File: src/rtl/alu_pkg.sv
// ---------------------------------------------------------------------------
// alu_pkg
// Shared constants for the sequential ALU: opcode encodings and FSM states.
// No ports; imported by seq_alu_if and seq_alu.
// ---------------------------------------------------------------------------
package alu_pkg;

    localparam int OP_W = 6;

    localparam logic [OP_W-1:0] OP_ADD    = 6'd0;
    localparam logic [OP_W-1:0] OP_SUB    = 6'd1;
    localparam logic [OP_W-1:0] OP_SHL    = 6'd2;
    localparam logic [OP_W-1:0] OP_SHR    = 6'd3;
    localparam logic [OP_W-1:0] OP_PASS   = 6'd4;
    localparam logic [OP_W-1:0] OP_LOADLO = 6'd5;
    localparam logic [OP_W-1:0] OP_LOADHI = 6'd6;
    localparam logic [OP_W-1:0] OP_PASS2  = 6'd7;
    localparam logic [OP_W-1:0] OP_EQ     = 6'd8;
    localparam logic [OP_W-1:0] OP_LTU    = 6'd9;
    localparam logic [OP_W-1:0] OP_GTU    = 6'd10;
    localparam logic [OP_W-1:0] OP_NOTF   = 6'd11;

    // Controller states
    localparam logic [0:0] ST_IDLE  = 1'b0;
    localparam logic [0:0] ST_SHIFT = 1'b1;

endpackage

File: src/rtl/seq_alu_if.sv
// ---------------------------------------------------------------------------
// seq_alu_if
// Request/response bundle of the sequential ALU.
//   Request : in_valid, in_ready, op, a, b, imm
//   Response: out_valid, out_ready, result, flag
//   Status  : busy
// slave  modport: the ALU side.  master modport: the requester side.
// ---------------------------------------------------------------------------
interface seq_alu_if
    import alu_pkg::*;
#(
    parameter int WIDTH = 32
);
    logic                 in_valid;
    logic                 in_ready;
    logic [OP_W-1:0]      op;
    logic [WIDTH-1:0]     a;
    logic [WIDTH-1:0]     b;
    logic [WIDTH/2-1:0]   imm;
    logic                 out_valid;
    logic                 out_ready;
    logic [WIDTH-1:0]     result;
    logic                 flag;
    logic                 busy;

    modport slave (
        input  in_valid, op, a, b, imm, out_ready,
        output in_ready, out_valid, result, flag, busy
    );

    modport master (
        output in_valid, op, a, b, imm, out_ready,
        input  in_ready, out_valid, result, flag, busy
    );
endinterface

File: src/rtl/shift_unit.sv
// ---------------------------------------------------------------------------
// shift_unit
// Iterative shifter: moves one bit per clock, filling vacated bits with 1.
//   clock, reset : clock and asynchronous active-high reset
//   i_load       : capture i_data / i_count / i_dir
//   i_dir        : 0 = shift left, 1 = shift right
//   i_data       : value to shift
//   i_count      : number of single-bit steps to perform
//   o_next       : the value the register will hold after the next step
//   o_done       : the coming edge performs the final step
// ---------------------------------------------------------------------------
module shift_unit #(
    parameter int WIDTH = 32,
    parameter int CNTW  = 6
) (
    input  logic             clock,
    input  logic             reset,
    input  logic             i_load,
    input  logic             i_dir,
    input  logic [WIDTH-1:0] i_data,
    input  logic [CNTW-1:0]  i_count,
    output logic [WIDTH-1:0] o_next,
    output logic             o_done
);
    logic [WIDTH-1:0] r_data;
    logic [CNTW-1:0]  r_count;
    logic             r_dir;
    logic [WIDTH-1:0] w_next;

    // Direction is latched because the opcode input is free to change while shifting
    assign w_next = r_dir ? {1'b1, r_data[WIDTH-1:1]} : {r_data[WIDTH-2:0], 1'b1};
    assign o_next = w_next;
    assign o_done = (r_count == CNTW'(1));

    always_ff @(posedge clock or posedge reset) begin
        if (reset) begin
            r_data  <= '0;
            r_count <= '0;
            r_dir   <= 1'b0;
        end else if (i_load) begin
            r_data  <= i_data;
            r_count <= i_count;
            r_dir   <= i_dir;
        end else if (r_count != '0) begin
            r_data  <= w_next;
            r_count <= r_count - CNTW'(1);
        end
    end
endmodule

File: src/rtl/seq_alu.sv
// ---------------------------------------------------------------------------
// seq_alu
// Sequential ALU with valid/ready handshakes. Most ops complete in one cycle;
// SHL/SHR iterate one bit per cycle through shift_unit.
//   clock : rising-edge clock
//   reset : asynchronous active-high reset
//   bus   : seq_alu_if.slave (request, response and busy status)
// ---------------------------------------------------------------------------
module seq_alu
    import alu_pkg::*;
#(
    parameter int WIDTH = 32,
    parameter int CNTW  = $clog2(WIDTH) + 1
) (
    input  logic      clock,
    input  logic      reset,
    seq_alu_if.slave  bus
);
    logic [0:0]       r_state;
    logic             r_outValid;
    logic [WIDTH-1:0] r_result;
    logic             r_flag;

    logic             w_accept;
    logic             w_isShift;
    logic             w_shiftLoad;
    logic             w_shiftLast;
    logic [CNTW-1:0]  w_shiftAmt;
    logic [WIDTH-1:0] w_shiftNext;
    logic [WIDTH-1:0] w_aluResult;
    logic             w_aluFlag;

    // A new request is only taken when the current result slot will be free
    assign bus.in_ready  = (r_state == ST_IDLE) && (!r_outValid || bus.out_ready);
    assign bus.out_valid = r_outValid;
    assign bus.result    = r_result;
    assign bus.flag      = r_flag;
    assign bus.busy      = (r_state == ST_SHIFT);

    assign w_accept    = bus.in_valid && bus.in_ready;
    assign w_isShift   = (bus.op == OP_SHL) || (bus.op == OP_SHR);
    // Shift distances beyond WIDTH saturate; WIDTH steps already give all ones
    assign w_shiftAmt  = (bus.b >= WIDTH'(WIDTH)) ? CNTW'(WIDTH) : bus.b[CNTW-1:0];
    assign w_shiftLoad = w_accept && w_isShift && (w_shiftAmt != '0);

    shift_unit #(
        .WIDTH (WIDTH),
        .CNTW  (CNTW)
    ) u_shift (
        .clock   (clock),
        .reset   (reset),
        .i_load  (w_shiftLoad),
        .i_dir   (bus.op == OP_SHR),
        .i_data  (bus.a),
        .i_count (w_shiftAmt),
        .o_next  (w_shiftNext),
        .o_done  (w_shiftLast)
    );

    // Single-cycle result and flag; a zero-distance shift simply returns a
    always_comb begin
        w_aluResult = '0;
        w_aluFlag   = r_flag;
        case (bus.op)
            OP_ADD:            w_aluResult = bus.a + bus.b;
            OP_SUB:            w_aluResult = bus.a - bus.b;
            OP_SHL, OP_SHR:    w_aluResult = bus.a;
            OP_PASS, OP_PASS2: w_aluResult = bus.a;
            OP_LOADLO:         w_aluResult = {bus.a[WIDTH-1:WIDTH/2], bus.imm};
            OP_LOADHI:         w_aluResult = {bus.imm, bus.a[WIDTH/2-1:0]};
            OP_EQ: begin
                w_aluFlag   = (bus.a == bus.b);
                w_aluResult = {{(WIDTH-1){1'b0}}, w_aluFlag};
            end
            OP_LTU: begin
                w_aluFlag   = (bus.a < bus.b);
                w_aluResult = {{(WIDTH-1){1'b0}}, w_aluFlag};
            end
            OP_GTU: begin
                w_aluFlag   = (bus.a > bus.b);
                w_aluResult = {{(WIDTH-1){1'b0}}, w_aluFlag};
            end
            OP_NOTF: begin
                w_aluFlag   = ~r_flag;
                w_aluResult = {{(WIDTH-1){1'b0}}, w_aluFlag};
            end
            default: w_aluResult = '0;
        endcase
    end

    // A result produced on the same edge as the old one is consumed keeps out_valid high
    always_ff @(posedge clock or posedge reset) begin
        if (reset) begin
            r_state    <= ST_IDLE;
            r_outValid <= 1'b0;
            r_result   <= '0;
            r_flag     <= 1'b0;
        end else begin
            if (r_outValid && bus.out_ready) begin
                r_outValid <= 1'b0;
            end
            case (r_state)
                ST_IDLE: begin
                    if (w_accept) begin
                        if (w_shiftLoad) begin
                            r_state <= ST_SHIFT;
                        end else begin
                            r_result   <= w_aluResult;
                            r_outValid <= 1'b1;
                            r_flag     <= w_aluFlag;
                        end
                    end
                end
                ST_SHIFT: begin
                    if (w_shiftLast) begin
                        r_result   <= w_shiftNext;
                        r_outValid <= 1'b1;
                        r_state    <= ST_IDLE;
                    end
                end
                default: r_state <= ST_IDLE;
            endcase
        end
    end
endmodule

File: src/flat_wrapper.sv
// flat-port wrapper written by rule: the top's interface ports become plain ports
module seq_alu_flat import alu_pkg::*;
#(
    parameter int WIDTH = 32,
    parameter int CNTW  = $clog2(WIDTH) + 1
)
  (clock, reset, bus_in_valid, bus_op, bus_a, bus_b, bus_imm, bus_out_ready, bus_in_ready, bus_out_valid, bus_result, bus_flag, bus_busy);
  seq_alu_if #(.WIDTH(WIDTH)) bus_i ();
  input  logic clock;
  input  logic reset;
  input wire logic [$bits(bus_i.in_valid)-1:0] bus_in_valid;
  input wire logic [$bits(bus_i.op)-1:0] bus_op;
  input wire logic [$bits(bus_i.a)-1:0] bus_a;
  input wire logic [$bits(bus_i.b)-1:0] bus_b;
  input wire logic [$bits(bus_i.imm)-1:0] bus_imm;
  input wire logic [$bits(bus_i.out_ready)-1:0] bus_out_ready;
  output wire logic [$bits(bus_i.in_ready)-1:0] bus_in_ready;
  output wire logic [$bits(bus_i.out_valid)-1:0] bus_out_valid;
  output wire logic [$bits(bus_i.result)-1:0] bus_result;
  output wire logic [$bits(bus_i.flag)-1:0] bus_flag;
  output wire logic [$bits(bus_i.busy)-1:0] bus_busy;
  assign bus_i.in_valid = bus_in_valid;
  assign bus_i.op = bus_op;
  assign bus_i.a = bus_a;
  assign bus_i.b = bus_b;
  assign bus_i.imm = bus_imm;
  assign bus_i.out_ready = bus_out_ready;
  assign bus_in_ready = bus_i.in_ready;
  assign bus_out_valid = bus_i.out_valid;
  assign bus_result = bus_i.result;
  assign bus_flag = bus_i.flag;
  assign bus_busy = bus_i.busy;
  seq_alu #(.WIDTH(WIDTH), .CNTW(CNTW)) u_core (.clock(clock), .reset(reset), .bus(bus_i));
endmodule
File: config.mk
export PLATFORM = ihp-sg13g2
export DESIGN_NAME = seq_alu_flat
export DESIGN_NICKNAME = d
export VERILOG_FILES = /design/src/rtl/alu_pkg.sv /design/src/rtl/seq_alu_if.sv /design/src/rtl/shift_unit.sv /design/src/rtl/seq_alu.sv /design/src/flat_wrapper.sv
export SDC_FILE = /design/constraint.sdc
export NUM_CORES = 1
export LEC_CHECK = 0
export BUFFER_PORTS_ARGS = -buffer_cell sg13g2_buf_2
export CELL_PAD_IN_SITES_DETAIL_PLACEMENT = 0
export CELL_PAD_IN_SITES_GLOBAL_PLACEMENT = 1
export CORE_UTILIZATION = 25
export DETAILED_ROUTE_END_ITERATION = 8
export GPL_TIMING_DRIVEN = 0
export PLACE_DENSITY = 0.61
export SETUP_SLACK_MARGIN = 0.15
export SLEW_MARGIN = 20
export SYNTH_ARGS = -nofsm -noshare
export SYNTH_HDL_FRONTEND = slang
export SYNTH_SLANG_ARGS = --single-unit
File: constraint.sdc
create_clock -name clock -period 5.2 [get_ports clock]
set_input_delay 0 -clock clock [delete_from_list [all_inputs] [get_ports clock]]
set_output_delay 0 -clock clock [all_outputs]
set_load 0.02 [all_outputs]
==> results.toml <==
[status]
outcome = "complete, but fails checks"
violations = "max-fanout violations"

[die]
die_w_um = 278
die_h_um = 278
well_tap_count = 0
rows = 64
dieArea_um2 = 77500
core_area_um2 = 58800
initial_core_util = 0.252
ioPinCount = 126

[clocking]
clock_sinks = 74
htree_levels = 4
cts_tree = "done"
root_buffer = "buf_8"
numCtsBuffers = 17
clk_latency_ns = 0.29
clk_pin_slew_ns = 0.03
cts_setup_buffers = 0
post_cts_resized = 0
clockBufferDepth = 2

[layout]
fin_area_um2 = 17200
final_cell_mix = "buf_1, a21oi_1, o21ai_1, nor2_1, nand2_1"
multi_input_comb_area_um2 = 9600
drive_gt1_frac = 0.106
nets = 1507
regArea_um2 = 3630
area_delta_synth_final_pct = 16.3
final_common_cell = "buf_1"
antenna_cells = 0
fillers = 4153

[global_route]
grt_pass1_vias = 9862
grt_pass1_wl_um = 76200
grt_max_degree = 17
gr-usage-all-layers = 0.0899
grt_antenna_before_repair = 0
globalRouteOverflowTotal = 0

[critical_path]
ff2ff_setup_slack_ns = 2.79
cp_top_family = "compound AO/OA/AOI/OAI gates"
cpMaxStageDelayCell = "dlygate4sd3_1"
worstSetupEndpointType = "register"
cp-start-kind = "primary input"
critPathKind = "in -> reg"
cp.required_ns = 5.36
critPathArrivalTime_ns = 3.18
path_cells = "dlygate4sd3_1, buf_4, buf_1, xnor2_1, nand3_1, a221oi_1, buf_4, or3_2, and2_1, a21oi_2, o21ai_1, a221oi_1, nor2b_1, a22oi_1, nand3b_1, a22oi_1, a21oi_1, o21ai_1"
max_stage_delay_ns = 0.35
critPathMaxFanout = 8
cp_num_buf_inv = 4

[synthesis]
syn_inst = 1217
synth_seq_area_share = 0.245
synth.avg_cell_area_um2 = 12.2
synth.cell_area_um2 = 14800
syn_nets = 1307
synth-seq-cells = 74
yosysUniqueCellTypes = 43
synthFlopType = "dfrbpq_1"
ys_warn_count = 1

[routing]
wl_metal4_um = 3810
first_pass_iters = 5
vias_per_cell = 6.83
post-route-drc-count = 0
wl_per_cell_um = 37.6
metal2Wirelength_um = 25100
antenna_left = 0
wirelength_um = 53400
vias = 9706
drtIter0Drc = 681
dr_wl_metal3_um = 24500

[power]
ir_drop_mv = 3.68
p_per_area_nw_per_um2 = 180
leakage_nw = 2660

[sta]
slew_headroom = 0.804
slew_viol_final = 0
finalCritPeriodShare = 0.581
period_minus_slack_ns = 3.02
fin_worst_skew_ns = 0.00495
rsz0062_at_grt = "false"
report.final.hold_viol_count = 0
drv_fanout = 1
fin_ws_ns = 2.18
setup_viol = 0
fmax_mhz = 331
fin_tns_setup_ns = 0
worst_pin_slew_ns = 0.492

[run]
cap_viol_max_count = 0

[placed_design]
place_area_um2 = 16100
dp_hpwl_um = 46100
port_buffers = 77
gp_congestion = 0.523
pre_cts_ws_ns = 2.25

[min_path]
hp-class = "in -> reg"
## synth_stat cells, types with 3 or more instances
library cell  count  area (um2)
inv_1            49         267
nor3_1           39         354
nor4_1           18         196
a21oi_1         158        1430
nand3_1          40         363
a21o_1           30         381
a221oi_1         54         784
dfrbpq_1         74        3630
buf_2             4        36.3
or3_1             5        63.5
nand2_1         100         726
a22oi_1          32         347
or2_1            14         127
buf_1            84         610
nand4_1           8        87.1
buf_8            18         425
a21oi_2           4        58.1
o21ai_1         130        1180
and2_1           48         435
mux2_1           16         290
xnor2_1          48         697
nand2b_1         30         272
inv_2             4        29.0
buf_4             9         131
or3_2             3        43.5
and3_1            5        63.5
xor2_1           14         203
nand3b_1          8         102
nor2_1          123         893
nor2b_1          31         281
## tightest hold or removal path, stage by stage
cell and delay (ns):
buf_2 0.07, nor4_1 0.05, a21oi_1 0.09, o21ai_1 0.06
## logic make-up (layout without fill, tap and decap cells)
group | count (synthesis) | in the layout | share of synthesized area
flops | 74 | 74 | 0.245
xor+xnor | 62 | 62 | 0.0608
mux | 17 | 17 | 0.0209
simple gates | 486 | 486 | 0.284
compound gates | 408 | 408 | 0.282
buf+inv | 170 | 374 | 0.107
## path summary, 6_finish.rpt
| check | cells past startpoint | from | end |
|---|---|---|---|
| max | 18 | bus_b[4] | u_core.bus.result[0] |
| min | 4 | bus_op[4] | u_core.bus.result[0] |
| max reg2reg | 13 | u_core.bus.busy | u_core.bus.result[31] |
| min reg2reg | 2 | u_core.bus.result[10] | u_core.bus.result[10] |
| max in group asynchronous | 5 | reset | u_core.bus.result[11] |
| min in group asynchronous | 4 | reset | u_core.bus.result[5] |
## per-stage QoR
step                instances  hold slack [ns]  utilization  total power [mW]
global route             1421          0.00612        0.293              3.28
finish                   1421           0.0140        0.293              3.11
global placement         1294            0.181        0.264              2.37
CTS                      1421         0.000270        0.293              3.10
detailed placement       1379            0.172        0.275              2.42
floorplan                1217            0.106            -              1.98
## sequential cells by signal (all words and copies together), names as in the netlist
| signal | count |
|---|---|
| u_core.bus.result | 32 |
| u_core.u_shift.r_data | 32 |
| u_core.u_shift.r_count | 6 |
| u_core.u_shift.r_dir | 1 |
| u_core.bus.out_valid | 1 |
| u_core.bus.flag | 1 |
| u_core.bus.busy | 1 |
## cell type report
| type | instances | share of cell area |
|---|---|---|
| Sequential cell | 74 | 0.210 |
| Buffer | 117 | 0.0750 |
| Inverter | 53 | 0.0172 |
| Clock buffer | 17 | 0.0435 |
| Multi-Input combinational cell | 973 | 0.558 |
| Timing Repair Buffer | 181 | 0.0944 |
| Clock inverter | 6 | 0.00190 |
## repair_timing
item	in CTS	in global routing
hold buffers	19	0
endpoints found under the setup margin	0	0
endpoints found under the hold margin	21	0
## power breakdown
part           internal [mW]  switching, mW
registers               1.13          0.113
logic                  0.469          0.726
clock network          0.463          0.202
## metal layers
metal,up-vias,track usage,part of all wire
Metal5,-,0,0.00022
Metal4,6,0.00818,0.071
Metal3,356,0.147,0.46
Metal2,4609,0.211,0.47
Metal1,4735,-,-
No activity file was read; power rests on OpenSTA's default activity.
